==> src/rtl/timer_pkg.sv <==
// Package timer_pkg
// Shared definitions for the countdown timer chain (tick controller and digit
// counters): the tick-controller state encoding and the clock divider helper.
package timer_pkg;

    // Tick-controller state codes; 5..7 are unused and recover to IDLE.
    typedef enum logic [2:0] {
        ST_IDLE    = 3'd0,
        ST_LOAD    = 3'd1,
        ST_RUN     = 3'd2,
        ST_PAUSE   = 3'd3,
        ST_EXPIRED = 3'd4
    } tick_state_t;

    // Number of clk cycles per tick period.
    function automatic int unsigned calc_div(input int unsigned clk_hz,
                                             input int unsigned hz);
        return clk_hz / hz;
    endfunction

endpackage

==> src/rtl/btn_conditioner.sv <==
// Module btn_conditioner
// Turns a raw asynchronous button level into a single-cycle request pulse:
// 2-FF synchroniser, DEB_CYCLES stable-level debounce, rising-edge detect.
// Only compiled when TIMER_BTN_CONDITION_EN is defined.
// Ports:
//   clk    clock
//   rst    synchronous active-low reset
//   btn_i  raw button level (asynchronous)
//   req_o  one-cycle request on a debounced rising edge
`ifdef TIMER_BTN_CONDITION_EN
module btn_conditioner #(
    parameter int unsigned DEB_CYCLES = 500_000
) (
    input  logic clk,
    input  logic rst,
    input  logic btn_i,
    output logic req_o
);

    localparam int unsigned CW = (DEB_CYCLES > 1) ? $clog2(DEB_CYCLES) : 1;
    localparam logic [CW-1:0] CNT_LAST = CW'(DEB_CYCLES - 1);

    logic          sync1_q, sync2_q;
    logic          deb_q, deb_d;
    logic          deb_prev_q;
    logic [CW-1:0] cnt_q, cnt_d;

    // Debounce: the stable level follows the synchronised level only after it
    // has differed for DEB_CYCLES consecutive samples; any agreement restarts.
    always_comb begin
        deb_d = deb_q;
        cnt_d = cnt_q;
        if (sync2_q == deb_q) begin
            cnt_d = '0;
        end else if (cnt_q == CNT_LAST) begin
            deb_d = sync2_q;
            cnt_d = '0;
        end else begin
            cnt_d = cnt_q + 1'b1;
        end
    end

    // Synchroniser, debounce and edge-detect state registers.
    always_ff @(posedge clk) begin
        if (!rst) begin
            sync1_q    <= 1'b0;
            sync2_q    <= 1'b0;
            deb_q      <= 1'b0;
            deb_prev_q <= 1'b0;
            cnt_q      <= '0;
        end else begin
            sync1_q    <= btn_i;
            sync2_q    <= sync1_q;
            deb_q      <= deb_d;
            deb_prev_q <= deb_q;
            cnt_q      <= cnt_d;
        end
    end

    // Both terms are registers, so the pulse is glitch-free.
    assign req_o = deb_q & ~deb_prev_q;

endmodule
`endif

==> src/rtl/countdown_tick_ctrl.sv <==
// Module countdown_tick_ctrl
// Upstream control of the countdown timer chain: divides clk down to a
// one-cycle decrement tick and sequences load / run / pause / expire.
// Optional macro TIMER_BTN_CONDITION_EN: start_i, pause_i and load_i are raw
// button levels conditioned by btn_conditioner; otherwise they are
// clk-synchronous single-cycle pulses used directly.
// Ports:
//   clk, rst      clock, synchronous active-low reset
//   start_i       start request
//   pause_i       pause/resume toggle request
//   load_i        load-switch-value request
//   time_out_i    one-cycle pulse from the MS digit: count exhausted
//   tick_o        one-cycle decrement tick to the digit chain
//   reconfig_o    digit load enable
//   running_o     high in RUN
//   expired_o     high in EXPIRED
//   state_o       encoded FSM state (debug/LEDs)
module countdown_tick_ctrl
    import timer_pkg::*;
#(
    parameter int unsigned CLK_FREQ    = 50_000_000,
    parameter int unsigned TICK_HZ     = 10,
    parameter int unsigned LOAD_CYCLES = 2
`ifdef TIMER_BTN_CONDITION_EN
,   parameter int unsigned DEB_CYCLES  = 500_000
`endif
) (
    input  logic       clk,
    input  logic       rst,
    input  logic       start_i,
    input  logic       pause_i,
    input  logic       load_i,
    input  logic       time_out_i,
    output logic       tick_o,
    output logic       reconfig_o,
    output logic       running_o,
    output logic       expired_o,
    output logic [2:0] state_o
);

    localparam int unsigned DIV = calc_div(CLK_FREQ, TICK_HZ);
    localparam int unsigned PW  = (DIV > 1) ? $clog2(DIV) : 1;
    localparam int unsigned LW  = (LOAD_CYCLES > 1) ? $clog2(LOAD_CYCLES) : 1;
    localparam logic [PW-1:0] PRESC_LAST = PW'(DIV - 1);
    localparam logic [LW-1:0] LOAD_LAST  = LW'(LOAD_CYCLES - 1);

    logic start_req_s, pause_req_s, load_req_s;

`ifdef TIMER_BTN_CONDITION_EN
    btn_conditioner #(.DEB_CYCLES(DEB_CYCLES)) u_start_cond (
        .clk(clk), .rst(rst), .btn_i(start_i), .req_o(start_req_s));
    btn_conditioner #(.DEB_CYCLES(DEB_CYCLES)) u_pause_cond (
        .clk(clk), .rst(rst), .btn_i(pause_i), .req_o(pause_req_s));
    btn_conditioner #(.DEB_CYCLES(DEB_CYCLES)) u_load_cond (
        .clk(clk), .rst(rst), .btn_i(load_i), .req_o(load_req_s));
`else
    assign start_req_s = start_i;
    assign pause_req_s = pause_i;
    assign load_req_s  = load_i;
`endif

    tick_state_t   state_q, state_d;
    logic [PW-1:0] presc_q, presc_d;
    logic [LW-1:0] load_cnt_q, load_cnt_d;
    logic          tick_q, tick_d;
    logic          reconfig_q, running_q, expired_q;

    // Next-state, prescaler and load-counter logic.
    always_comb begin
        state_d    = state_q;
        presc_d    = presc_q;
        load_cnt_d = load_cnt_q;
        tick_d     = 1'b0;
        case (state_q)
            ST_IDLE: begin
                if (load_req_s) begin
                    state_d    = ST_LOAD;
                    load_cnt_d = '0;
                end else if (start_req_s) begin
                    state_d = ST_RUN;
                    presc_d = '0;
                end else begin
                    state_d = ST_IDLE;
                end
            end
            ST_LOAD: begin
                if (load_cnt_q == LOAD_LAST) begin
                    state_d = ST_IDLE;
                end else begin
                    load_cnt_d = load_cnt_q + 1'b1;
                end
            end
            ST_RUN: begin
                // Expiry suppresses the tick even on a terminal count; pausing
                // freezes the prescaler so resume continues the same period.
                if (time_out_i) begin
                    state_d = ST_EXPIRED;
                end else if (pause_req_s) begin
                    state_d = ST_PAUSE;
                end else if (presc_q == PRESC_LAST) begin
                    presc_d = '0;
                    tick_d  = 1'b1;
                end else begin
                    presc_d = presc_q + 1'b1;
                end
            end
            ST_PAUSE: begin
                if (pause_req_s) begin
                    state_d = ST_RUN;
                end else if (load_req_s) begin
                    state_d    = ST_LOAD;
                    load_cnt_d = '0;
                end else begin
                    state_d = ST_PAUSE;
                end
            end
            ST_EXPIRED: begin
                if (load_req_s) begin
                    state_d    = ST_LOAD;
                    load_cnt_d = '0;
                end else begin
                    state_d = ST_EXPIRED;
                end
            end
            default: begin
                state_d = ST_IDLE;
            end
        endcase
    end

    // State and output registers; flags decode the next state so they align
    // with state_q.
    always_ff @(posedge clk) begin
        if (!rst) begin
            state_q    <= ST_IDLE;
            presc_q    <= '0;
            load_cnt_q <= '0;
            tick_q     <= 1'b0;
            reconfig_q <= 1'b0;
            running_q  <= 1'b0;
            expired_q  <= 1'b0;
        end else begin
            state_q    <= state_d;
            presc_q    <= presc_d;
            load_cnt_q <= load_cnt_d;
            tick_q     <= tick_d;
            reconfig_q <= (state_d == ST_LOAD);
            running_q  <= (state_d == ST_RUN);
            expired_q  <= (state_d == ST_EXPIRED);
        end
    end

    assign tick_o     = tick_q;
    assign reconfig_o = reconfig_q;
    assign running_o  = running_q;
    assign expired_o  = expired_q;
    assign state_o    = state_q;

endmodule
==> config.mk <==
export PLATFORM = ihp-sg13g2
export DESIGN_NAME = countdown_tick_ctrl
export DESIGN_NICKNAME = d
export VERILOG_FILES = /design/src/rtl/timer_pkg.sv /design/src/rtl/btn_conditioner.sv /design/src/rtl/countdown_tick_ctrl.sv
export SDC_FILE = /design/constraint.sdc
export NUM_CORES = 1
export LEC_CHECK = 0
export ABC_AREA = 1
export BUFFER_PORTS_ARGS = -buffer_cell sg13g2_buf_2
export CORE_UTILIZATION = 50
export CTS_CLUSTER_SIZE = 4
export DETAILED_ROUTE_END_ITERATION = 8
export PLACE_DENSITY = 0.73
export SLEW_MARGIN = 20
export SYNTH_ARGS = -nofsm -noshare
export SYNTH_HDL_FRONTEND = slang
export SYNTH_SLANG_ARGS = --single-unit
==> constraint.sdc <==
create_clock -name clk -period 1.36 [get_ports clk]
set_input_delay 0.34 -clock clk [delete_from_list [all_inputs] [get_ports clk]]
set_output_delay 0.34 -clock clk [all_outputs]
set_load 0.02 [all_outputs]
# After elaboration in Yosys (flattened, before gate mapping)

Index checks and enable logic that the tools add are counted.

$lt $le $gt $ge: 0
Add/sub/neg operators: 2
Reductions and logical operators: 7
$mul: 0
Equal/unequal tests: 13
Muxes and demuxes: 20
Bitwise logic cells: 2
Div/mod/pow operators: 0
Shift operators: 0

Operators by type and width:

| cell                    | number |
|---|---|
| $mux W23                | 5 |
| $pmux W23 S2            | 1 |
| $add A23 B1 Y23 const B | 1 |
| $eq A23 B23 Y1 const B  | 1 |
| $pmux W3 S5             | 1 |
| $mux W3                 | 4 |
| $ne A2 B2 Y1 const B    | 5 |
| $eq A3 B2 Y1 const B    | 3 |
| $mux W2                 | 4 |
| $eq A3 B1 Y1 const B    | 2 |
| $eq A3 B3 Y1 const B    | 2 |
| $reduce_and A5 Y1       | 1 |
| $mux W1                 | 4 |
| $reduce_or A4 Y1        | 1 |
| $logic_not A3 Y1        | 1 |
| $pmux W1 S3             | 1 |
| $reduce_bool A3 Y1      | 1 |
| $not A1 Y1              | 2 |
| $reduce_and A2 Y1       | 1 |
| $reduce_bool A2 Y1      | 1 |
| $reduce_or A2 Y1        | 1 |
| $add A1 B1 Y1 const B   | 1 |

Bits in latches: 0
Logic and storage cells: 51
Memories: 0
Input port bits: 6
Output and inout bits: 7
Bits in registers: 31
Memory bits (writable): 0
Bits in read-only memories: 0

# Longest topological paths before layout

Gate-level depths: netlist of the first run.

Depth after elaboration: 5
Mapped depth: 11

# Least setup slack after synthesis of the first run

No wires, ideal clock.

Path type: flip-flop to flip-flop
From: register state_q[1] (netlist: state_o[1])
To: register presc_q[16]
Arrival time: 1.131 ns
Data required time: 1.222 ns
Cell stages (with the launch flop): 10
Path slack: 0.091 ns
Library setup time: 0.138 ns
Period minus slack after synthesis: 1.269 ns
Path buffers: 1
Path through: dfrbpq_1 inv_1 nor3_2 inv_1 o21ai_1 nand2_1 buf_2 nor2_2 nand2b_1 a221oi_1

Longest elaborated chain between the ends: 3

RTL lines:

| element                                                             | RTL line                   | text |
|---|---|---|
| start: declaration                                                  | countdown_tick_ctrl.sv:62  | `tick_state_t state_q, state_d;` |
| start signal: assignment                                            | countdown_tick_ctrl.sv:143 | `state_q <= state_d;` |
| $eq A3 B2 Y1 or $logic_not A3 Y1 (tied branches)                    | countdown_tick_ctrl.sv:74  | `case (state_q)` |
| $ne A2 B2 Y1 (no source line) or $reduce_bool A2 Y1 (tied branches) | --                         |  |
| $reduce_and A5 Y1 (no source line)                                  | --                         |  |
| end signal: assignment                                              | countdown_tick_ctrl.sv:144 | `presc_q <= presc_d;` |
| end: declaration                                                    | countdown_tick_ctrl.sv:63  | `logic [PW-1:0] presc_q, presc_d;` |

Parallel ways exist; a longest one is shown, timed or not.
A chain may end at the register's enable or synchronous reset.

# Worst setup path in the final report of the first run

From: register presc_q[5]
To: register presc_q[21]

Longest elaborated chain between the ends: 5

RTL lines:

| element                                           | RTL line                                               | text |
|---|---|---|
| $add A23 B1 Y23 or $eq A23 B23 Y1 (tied branches) | countdown_tick_ctrl.sv:104, countdown_tick_ctrl.sv:100 |  |
| $mux W23 (*)                                      | countdown_tick_ctrl.sv:100                             | `end else if (presc_q == PRESC_LAST) begin` |
| $mux W23 (*)                                      | countdown_tick_ctrl.sv:98                              | `end else if (pause_req_s) begin` |
| $mux W23 (*)                                      | countdown_tick_ctrl.sv:96                              | `if (time_out_i) begin` |
| $pmux W23 S2 (*)                                  | countdown_tick_ctrl.sv:74                              |  |

Mark *: on every way between the ends. The rest lies on a longest branch, timed or not. The select of a mux whose other input is x is not followed.

==> qor.csv, run 1 <==
stage,metric,value,unit
status,status,"finished, violations left",
status,failing checks,setup timing,
power_and_ir_drop,maximum vdd drop,4500,uV
cells_and_area,share of cells above drive strength 1,24.4,%
setup_path,Crit Reg-Reg Endpoint,presc_q[21],
routing,DR vias,1544,
logic_synthesis,simple-gate portion of the synthesized area,32.2,%
logic_synthesis,Mapped Area,0.00290,sq mm
logic_synthesis,Synth Register Bits,30,
grt,global-route wire length before repair,8250,um
sta,minimum clock period,1360,ps
placement,DP HPWL,3760,um
grt,largest net degree at the start of global routing,9,
sta,setup ws final,-2.56,ps
sta,setup violators final,1,
cells_and_area,post-layout util,68.4,%
routing,drt via density,5.53,
setup_path,Crit path arrival time,1450,ps
sta,Fmax,0.734,GHz
min_path,Tightest Hold Check Type,input pin to register,
logic_synthesis,average size of a mapped cell,15.0,sq um
clocking,CTS H-tree depth,3,
routing,DRC viols,0,
placement,placed inst area,0.00342,sq mm
logic_synthesis,largest family of logic cells by synthesized area,simple AND/OR/NAND/NOR gates,
logic_synthesis,post-synthesis mux area share,0,%
sta,pins over their fanout limit,0,
setup_path,crit-path max FO,3,
setup_path,RR Startpoint,presc_q[5],
grt,vias in the first global route,1532,
routing,Antenna Nets Post-Route,0,
die,Std-Cell Rows,19,
cells_and_area,fin nets,285,
sta,normalized max-slew margin,93.0,%
clocking,Clock Path Buffers,2,
grt,GRT overflow,0,
routing,final WL,5080,um
setup_path,crit path kind,register to register,
sta,Tcrit/Tclk final,100,%
setup_path,r2r setup slk,-3,ps
grt,All-Layer GR Usage,6.08,%
die,Die W,111,um
logic_synthesis,"Warnings, synthesis",1,
logic_synthesis,Synth cell types,25,
routing,Starting DRT DRC Count,114,
cells_and_area,Layout area overhead,28.5,%
cells_and_area,"Design Area, Final",0.00373,sq mm
setup_path,reg2reg path depth,10,
clocking,CTS sink count,30,
die,Initial Util,53.3,%
sta,Final Slew Violations,0,
clocking,hold buffers post-CTS,0,
sta,Fin. Hold Viols,0,
logic_synthesis,compound-cell area share of the yosys netlist,10.5,%
placement,number of I/O port buffers,12,
clocking,clk root buf,buf_4,
clocking,Clock transition at path regs,40,ps
sta,clock skew,5.27,ps
logic_synthesis,Post-Synthesis Cells,193,
die,Well Taps,0,
job,max-cap check violation count,0,
sta,Slew @ Worst Pin,176,ps
die,full die area,0.0124,sq mm
clocking,Worst-Skew Late Latency,220,ps
cells_and_area,Antenna Cells,0,
die,core area,0.00545,sq mm
setup_path,Critical Path Sink,presc_q[21],
setup_path,startpoint types,register,
clocking,TritonCTS clock tree,done,
placement,Placer Congestion,0.439,
sta,Setup TNS Final,-2.56,ps
routing,first-pass iteration count of the detailed router,4,
setup_path,Setup crit start,presc_q[5],
sta,RSZ-0062 raised after global routing,yes,
clocking,TritonCTS buffer count,9,
die,height of the die,111,um
routing,post-DR wirelength/cell,18.2,um
setup_path,Worst Path Required,1450,ps
logic_synthesis,sequential share of the synthesized area,50.7,%
setup_path,CP endpoint kind,register,
grt,number of antenna violations at the first check in global routing,0,
die,io pins,13,
power_and_ir_drop,static leakage,122,nW
power_and_ir_drop,PwrDens,482,mW/mm^2
logic_synthesis,XOR/XNOR Fraction of Synth Area,0.500,%
==> worst min path at each step <==
stage / start / to / slack (ps) / depth (start not counted)
2_1_floorplan: presc_q[22] / presc_q[22] / 280 / 2
3_3_place_gp: presc_q[22] / presc_q[22] / 290 / 2
3_5_place_dp: presc_q[22] / presc_q[22] / 290 / 2
4_1_cts: pause_i / tick_o / 270 / 2
5_1_grt: pause_i / tick_o / 270 / 2
6_report: pause_i / tick_o / 280 / 2
==> critical path, stage by stage, from the launching register on <==
cell	delay, ps
dfrbpq_2	190
nand2_2	70
nor3_2	110
nand3_1	130
nor3_2	120
nand4_1	160
nor3_2	160
nand2_2	80
nand2_2	40
nand3_1	70
a21oi_1	80
==> cell usage after synthesis <==
master | number | area (sq um)
nand2_1 | 22 | 160
xnor2_1 | 1 | 14.5
a22oi_1 | 3 | 32.5
nor4_1 | 4 | 43.5
buf_2 | 2 | 18.1
nand3b_1 | 1 | 12.7
nand3_1 | 11 | 99.8
nand2b_1 | 1 | 9.07
nor3_1 | 13 | 118
a221oi_1 | 5 | 72.6
nand2_2 | 6 | 65.3
buf_1 | 2 | 14.5
inv_1 | 24 | 131
nor2_1 | 20 | 145
and3_1 | 3 | 38.1
nor2_2 | 4 | 43.5
tiehi | 1 | 7.26
o21ai_1 | 9 | 81.6
nor2b_1 | 3 | 27.2
nor3_2 | 5 | 81.6
nand4_1 | 5 | 54.4
a21oi_1 | 13 | 118
inv_2 | 1 | 7.26
dfrbpq_1 | 30 | 1470
and2_1 | 4 | 36.3
==> layout make-up <==
class / count / area [sq um]
Timing Repair Buffer: 50 / 399
Fill cell: 279 / 1720
Clock inverter: 2 / 10.9
Sequential cell: 30 / 1480
Tie cell: 30 / 218
Inverter: 25 / 142
Clock buffer: 9 / 131
Multi-Input combinational cell: 133 / 1340
==> metrics by stage <==
step	std cells	hold WS (ps)	power [mW]	setup WS, ps
after floorplan	222	278	1.30	91.0
after global routing	279	266	1.87	-105
final	279	279	1.80	-2.56
after detailed placement	261	289	1.35	0.0617
after global placement	261	289	1.35	18.6
after CTS	272	270	1.80	0.616
==> repair_timing <==
item | CTS | global route
resized for setup | 0 | 30
setup endpoints to repair | 0 | 19
setup buffers | 0 | 8
==> metal layers <==
layer,wire [um],GRT usage [%],vias to the layer above
Metal5,46,0,-
Metal4,132,0,5
Metal3,2040,9.21,27
Metal2,2860,16.0,690
Metal1,-,-,822
==> power breakdown <==
| group | internal [mW] | total, mW | switching [mW] |
|---|---|---|---|
| logic | 0.0415 | 0.127 | 0.0854 |
| clock network | 0.246 | 0.451 | 0.205 |
| registers | 1.21 | 1.22 | 0.00638 |
==> cell usage in the layout, fill, tap and decap left out, types with 12 or more instances in the layout <==
master,instances
buf_1,33
tiehi,30
inv_1,24
dfrbpq_1,22
nand2_1,16
nor2_1,16
buf_2,16
nand2_2,12
a21oi_1,12
==> logic make-up after synthesis <==
family,count (synthesis)
AOI/OAI and AO/OA,30
and+or+nand+nor,102
buffers and inverters,29
DFF,30
other,1
xor gates and xnor gates,1
==> registers in the layout, summed over array words and instances, names as in the netlist <==
signal      flops
load_cnt_q      1
presc_q        23
reconfig_o      1
running_o       1
state_o         3
tick_o          1
Note: power is estimated with default switching activity, not from simulation.
==> inputs of run 2 (changes only) <==
CORE_UTILIZATION = 53   (was 50)
PLACE_DENSITY = 0.77   (was 0.73)
==> run 2 against run 1 <==
The flow still finishes with violations (setup timing). Largest cell class unchanged. Global-route usage grew 0.63 points. Clock skew is 0.60 ps lower. Clock power up 0.9%. Hold slack worse by 5.6 ps. First-iteration DRC count is 15% higher. Register-to-register slack worse by 90 ps. Routed wire length up 11%. Cell count up 6.5%.
==> qor.csv, run 2 (synthesis results as in run 1) <==
stage,metric,value,unit
power_and_ir_drop,Comb power frac,7.5,%
job,max-cap check violation count,0,
clocking,Clock transition at path regs,40,ps
cells_and_area,Final Non-Filler Cells,297,
grt,GRT Metal2 Usage,18.6,%
routing,DRC viols,0,
placement,Cells after DPL,258,
power_and_ir_drop,PwrDens,470,mW/mm^2
cells_and_area,"leading cell type in the layout, fill and taps excluded",buf_1,
die,Well Taps,0,
grt,global-route wire length before repair,8860,um
die,full die area,0.0119,sq mm
grt,vias in the first global route,1552,
power_and_ir_drop,Sw Share,16.7,%
setup_path,r2r setup slk,-90,ps
routing,Starting DRT DRC Count,131,
cells_and_area,share of cells above drive strength 1,21.5,%
grt,number of antenna violations at the first check in global routing,0,
sta,Final Slew Violations,0,
cells_and_area,fin nets,303,
cells_and_area,largest reg by FF count,presc_q,
power_and_ir_drop,maximum vdd drop,11300,uV
grt,GRT Max-Usage Layer,Metal2,
routing,final WL,5640,um
clocking,Worst-Skew Late Latency,220,ps
cells_and_area,max FFs per register,23,
sta,Setup TNS Final,-222,ps
routing,Metal3 Routed Length,2250,um
cells_and_area,Antenna Cells,0,
sta,setup ws final,-92.0,ps
cells_and_area,Layout area overhead,32.6,%
sta,Tcrit/Tclk final,107,%
status,status,"finished, violations left",
placement,pre-CTS WS,-45.6,ps
clocking,hold buffers post-CTS,0,
routing,drt via density,5.56,
grt,All-Layer GR Usage,6.72,%
power_and_ir_drop,Sw Pwr,0.303,mW
clocking,CTS H-tree depth,3,
setup_path,crit-path max FO,2,
sta,WHS,274,ps
routing,DR vias,1650,
grt,GRT overflow,0,
sta,Slew @ Worst Pin,181,ps
clocking,CTS sink count,30,
power_and_ir_drop,Seq pwr share,67.4,%
sta,pins over their fanout limit,0,
sta,minimum clock period,1450,ps
setup_path,crit path kind,register to register,
status,failing checks,setup timing,
grt,GR Util Metal4,0.364,%
clocking,TritonCTS clock tree,done,
sta,Fmax,0.689,GHz
cells_and_area,most frequent cells in the layout,"buf_1 (49), tiehi (30), inv_1 (24), dfrbpq_1 (24), nor2_1 (18)",
routing,DR WL Metal4,444,um
setup_path,Crit path arrival time,1550,ps
die,Std-Cell Rows,19,
sta,Fin. Hold Viols,0,
sta,RSZ-0062 raised after global routing,yes,
die,Die W,109,um
clocking,Clock Path Buffers,2,
min_path,Tightest Hold Check Type,input pin to register,
clocking,clk root buf,buf_4,
placement,number of I/O port buffers,12,
setup_path,CP endpoint kind,register,
setup_path,Worst Path Required,1460,ps
routing,post-DR wirelength/cell,19.0,um
sta,clock skew,4.67,ps
routing,first-pass iteration count of the detailed router,4,
placement,Placer Congestion,0.494,
cells_and_area,"Design Area, Final",0.00385,sq mm
grt,largest net degree at the start of global routing,9,
cells_and_area,post-layout util,73.0,%
sta,normalized max-slew margin,92.8,%
power_and_ir_drop,clock share of power,25.1,%
die,core area,0.00527,sq mm
power_and_ir_drop,Final Power,1.81,mW
power_and_ir_drop,static leakage,98.2,nW
die,Initial Util,55.0,%
clocking,TritonCTS buffer count,9,
routing,Antenna Nets Post-Route,0,
die,height of the die,109,um
die,io pins,13,
setup_path,startpoint types,register,
placement,placed inst area,0.00340,sq mm
placement,DP HPWL,3970,um
sta,setup violators final,4,
power_and_ir_drop,internal power,1.51,mW
routing,WL Metal2,2940,um
grt,Metal3 Use GR,9.24,%
==> run 2: cell types whose count changed in the layout (fill, tap and decap cells not counted), sizes merged <==
cell,before,now
buf,59,77
==> run 2: power groups by stage <==
stage               Sequential (mW)  Combinational, mW  Clock, mW
floorplan                      1.24             0.0653          0
global placement               1.23              0.117          0
detailed placement             1.23              0.119          0
CTS                            1.22              0.119      0.468
global route                   1.22              0.151      0.512
finish                         1.22              0.136      0.455
==> run 2: path summary, 6_finish.rpt <==
check,to,depth (start not counted),startpoint
worst max register to register,presc_q[22],10,presc_q[6]
worst min-delay path,tick_o,2,pause_i
worst min register to register,load_cnt_q,2,load_cnt_q
worst max-delay path,presc_q[22],10,presc_q[6]
==> run 2: area by class of cell <==
cell class,instances,area [sq um]
clock inverters,2,10.9
clock buffers,9,131
fillers,287,1430
multi-input cells,133,1310
repair buffers,68,553
inverters,25,142
flip-flops and latches,30,1480
tie cells,30,218
==> run 2: what timing repair did <==
item	4_1_cts	5_1_grt
setup buffers	12	18
gates resized for setup	7	18
endpoints found under the setup margin	1	20
pin swaps	10	15
==> run 2: per-layer routing <==
metal | up-vias | share of wire (%)
Metal1 | 856 | -
Metal4 | 0 | 7.9
Metal5 | - | 0
Metal3 | 76 | 40
Metal2 | 718 | 52
==> run 2: critical path, stage by stage (launching register included) <==
cell and delay, ps:
dfrbpq_1 190, nand2_2 70, nor2_2 80, nand2_2 60, nor2_2 70, nand4_1 170, nor3_2 150, nand4_1 190
nor3_2 150, nand3_1 120, a21oi_2 80
==> inputs of run 3 (changes only) <==
==> constraint.sdc (replaced) <==
create_clock -name clk -period 1.36 [get_ports clk]
set_input_delay 0.136 -clock clk [delete_from_list [all_inputs] [get_ports clk]]
set_output_delay 0.136 -clock clk [all_outputs]
set_load 0.02 [all_outputs]
==> run 3 against run 2 <==
The run still ends with setup timing unresolved. Cell count fell by 5.4%. Clock power is 1% lower. First-iteration DRC count up 30%. Clock skew rose by 2.5 ps. Global-route usage down 0.44 points. Critical path type unchanged. Critical endpoint is now presc_q[21]. Largest cell class unchanged.
==> qor.csv, run 3 (synthesis results as in run 1) <==
stage,metric,value,unit
sta,setup ws final,-41.0,ps
clocking,CTS sink count,30,
cells_and_area,Storage cell area,0.00148,sq mm
sta,Fin. Hold Viols,0,
die,full die area,0.0119,sq mm
setup_path,CP most frequent cell,nor3_2,
sta,Fmax,0.714,GHz
cells_and_area,area of the multi-input gates,0.00131,sq mm
setup_path,Crit path arrival time,1490,ps
placement,DP HPWL,3590,um
sta,setup violators final,3,
die,Initial Util,55.0,%
routing,Metal3 Routed Length,2110,um
cells_and_area,fin nets,287,
clocking,CTS H-tree depth,3,
setup_path,startpoint types,register,
placement,Placer Congestion,0.497,
setup_path,"CP delay by family, top",simple AND/OR/NAND/NOR gates,
sta,normalized max-slew margin,93.1,%
grt,global-route wire length before repair,8210,um
setup_path,CP endpoint kind,register,
sta,Final Slew Violations,0,
routing,Starting DRT DRC Count,170,
setup_path,Critical Path Slowest Stage Cell,dfrbpq_1,
routing,WL Metal2,2610,um
grt,All-Layer GR Usage,6.28,%
die,Well Taps,0,
cells_and_area,most frequent cells in the layout,"buf_1 (35), tiehi (30), inv_1 (26)",
cells_and_area,"leading cell type in the layout, fill and taps excluded",buf_1,
clocking,TritonCTS buffer count,9,
power_and_ir_drop,static leakage,113,nW
sta,clock skew,7.22,ps
clocking,Worst-Skew Late Latency,220,ps
cells_and_area,share of cells above drive strength 1,20.6,%
routing,first-pass iteration count of the detailed router,4,
routing,DR vias,1551,
routing,DR WL Metal4,313,um
sta,Slew @ Worst Pin,174,ps
placement,pre-CTS WS,-27.2,ps
sta,Tcrit/Tclk final,103,%
cells_and_area,Filler Cells Inserted,260,
die,height of the die,109,um
power_and_ir_drop,maximum vdd drop,6280,uV
die,core area,0.00527,sq mm
sta,minimum clock period,1400,ps
clocking,Clock Path Buffers,2,
sta,pins over their fanout limit,0,
die,Std-Cell Rows,19,
status,failing checks,setup timing,
setup_path,CP peak stage delay,200,ps
placement,number of I/O port buffers,12,
clocking,TritonCTS clock tree,done,
setup_path,CP Buf/Inv Count,0,
cells_and_area,max FFs per register,23,
cells_and_area,Antenna Cells,0,
setup_path,crit path kind,register to register,
routing,drt via density,5.52,
setup_path,crit-path max FO,3,
cells_and_area,largest reg by FF count,presc_q,
status,status,"finished, violations left",
grt,vias in the first global route,1508,
routing,Antenna Nets Post-Route,0,
cells_and_area,Layout area overhead,27.8,%
routing,DR top layer,Metal5,
grt,number of antenna violations at the first check in global routing,0,
setup_path,Worst Path Required,1450,ps
clocking,hold buffers post-CTS,0,
setup_path,r2r setup slk,-40,ps
cells_and_area,post-layout util,70.3,%
min_path,Tightest Hold Check Type,input pin to register,
power_and_ir_drop,PwrDens,484,mW/mm^2
routing,post-DR wirelength/cell,18.0,um
routing,final WL,5070,um
grt,largest net degree at the start of global routing,9,
routing,DRC viols,0,
sta,RSZ-0062 raised after global routing,yes,
grt,GRT overflow,0,
die,io pins,13,
job,max-cap check violation count,0,
clocking,Clock transition at path regs,40,ps
die,Die W,109,um
clocking,clk root buf,buf_4,
setup_path,worst path cell trace,nand2_2 -> nor3_2 -> nand3_1 -> nor3_2 -> nand4_1 -> nor3_2 -> nand2_1 -> nand2_1 -> nand3_1 -> a21oi_1,
==> run 3: cell count changes in the layout (fill, tap and decap cells not counted), moves of 2 or more <==
cell | before | now
buf_1 | 49 | 35
inv_1 | 24 | 26
inv_2 | 3 | 1
nand2_1 | 17 | 19
nand2_2 | 11 | 9
==> run 3: path summary, 6_finish.rpt <==
kind,from,endpoint,cells after the start
min,pause_i,tick_o,2
min reg2reg,presc_q[22],presc_q[22],2
max reg2reg,presc_q[5],presc_q[21],10
max,presc_q[5],presc_q[21],10
==> run 3: repair_timing <==
action / CTS / global route
setup buffers: 12 / 12
resized for setup: 4 / 15
endpoints found under the setup margin: 2 / 18
pin swaps: 4 / 17
==> run 3: power by group <==
group / internal [mW] / total, mW / switching (mW)
Sequential: 1.21 / 1.22 / 0.00705
Clock: 0.246 / 0.449 / 0.203
Combinational: 0.0425 / 0.126 / 0.0834
Total: 1.50 / 1.80 / 0.293
==> run 3: final cells by class <==
cell class                      instances  area share [%]
Clock buffer                            9            3.52
Tie cell                               30            5.87
Clock inverter                          2           0.294
Multi-Input combinational cell        133            35.3
Sequential cell                        30            39.9
Inverter                               25            3.72
Timing Repair Buffer                   52            11.3
==> run 3: worst register-to-register path, stage delays in order, from the launching register on <==
cell and delay, ps:
dfrbpq_1 200, nand2_2 70, nor3_2 130, nand3_1 160, nor3_2 120, nand4_1 170, nor3_2 130, nand2_1 80
nand2_1 50, nand3_1 70, a21oi_1 90
==> run 3: through the flow <==
step / cells / area, sq um / hold WS, ps / setup TNS, ps / power, mW
global placement: 251 / 3350 / 288 / -26.9 / 1.35
global route: 281 / 3710 / 59.4 / -489 / 1.87
finish: 281 / 3710 / 73.4 / -55.8 / 1.80
detailed placement: 251 / 3350 / 292 / -37.6 / 1.35
CTS: 274 / 3600 / 64.7 / 0 / 1.80
floorplan: 222 / 3110 / 197 / 0 / 1.30
==> run 3: layer usage <==
layer   up-vias  track usage [%]
Metal1      822                -
Metal2      669             16.9
Metal3       56             9.27
Metal4        4                0
Metal5        -                0
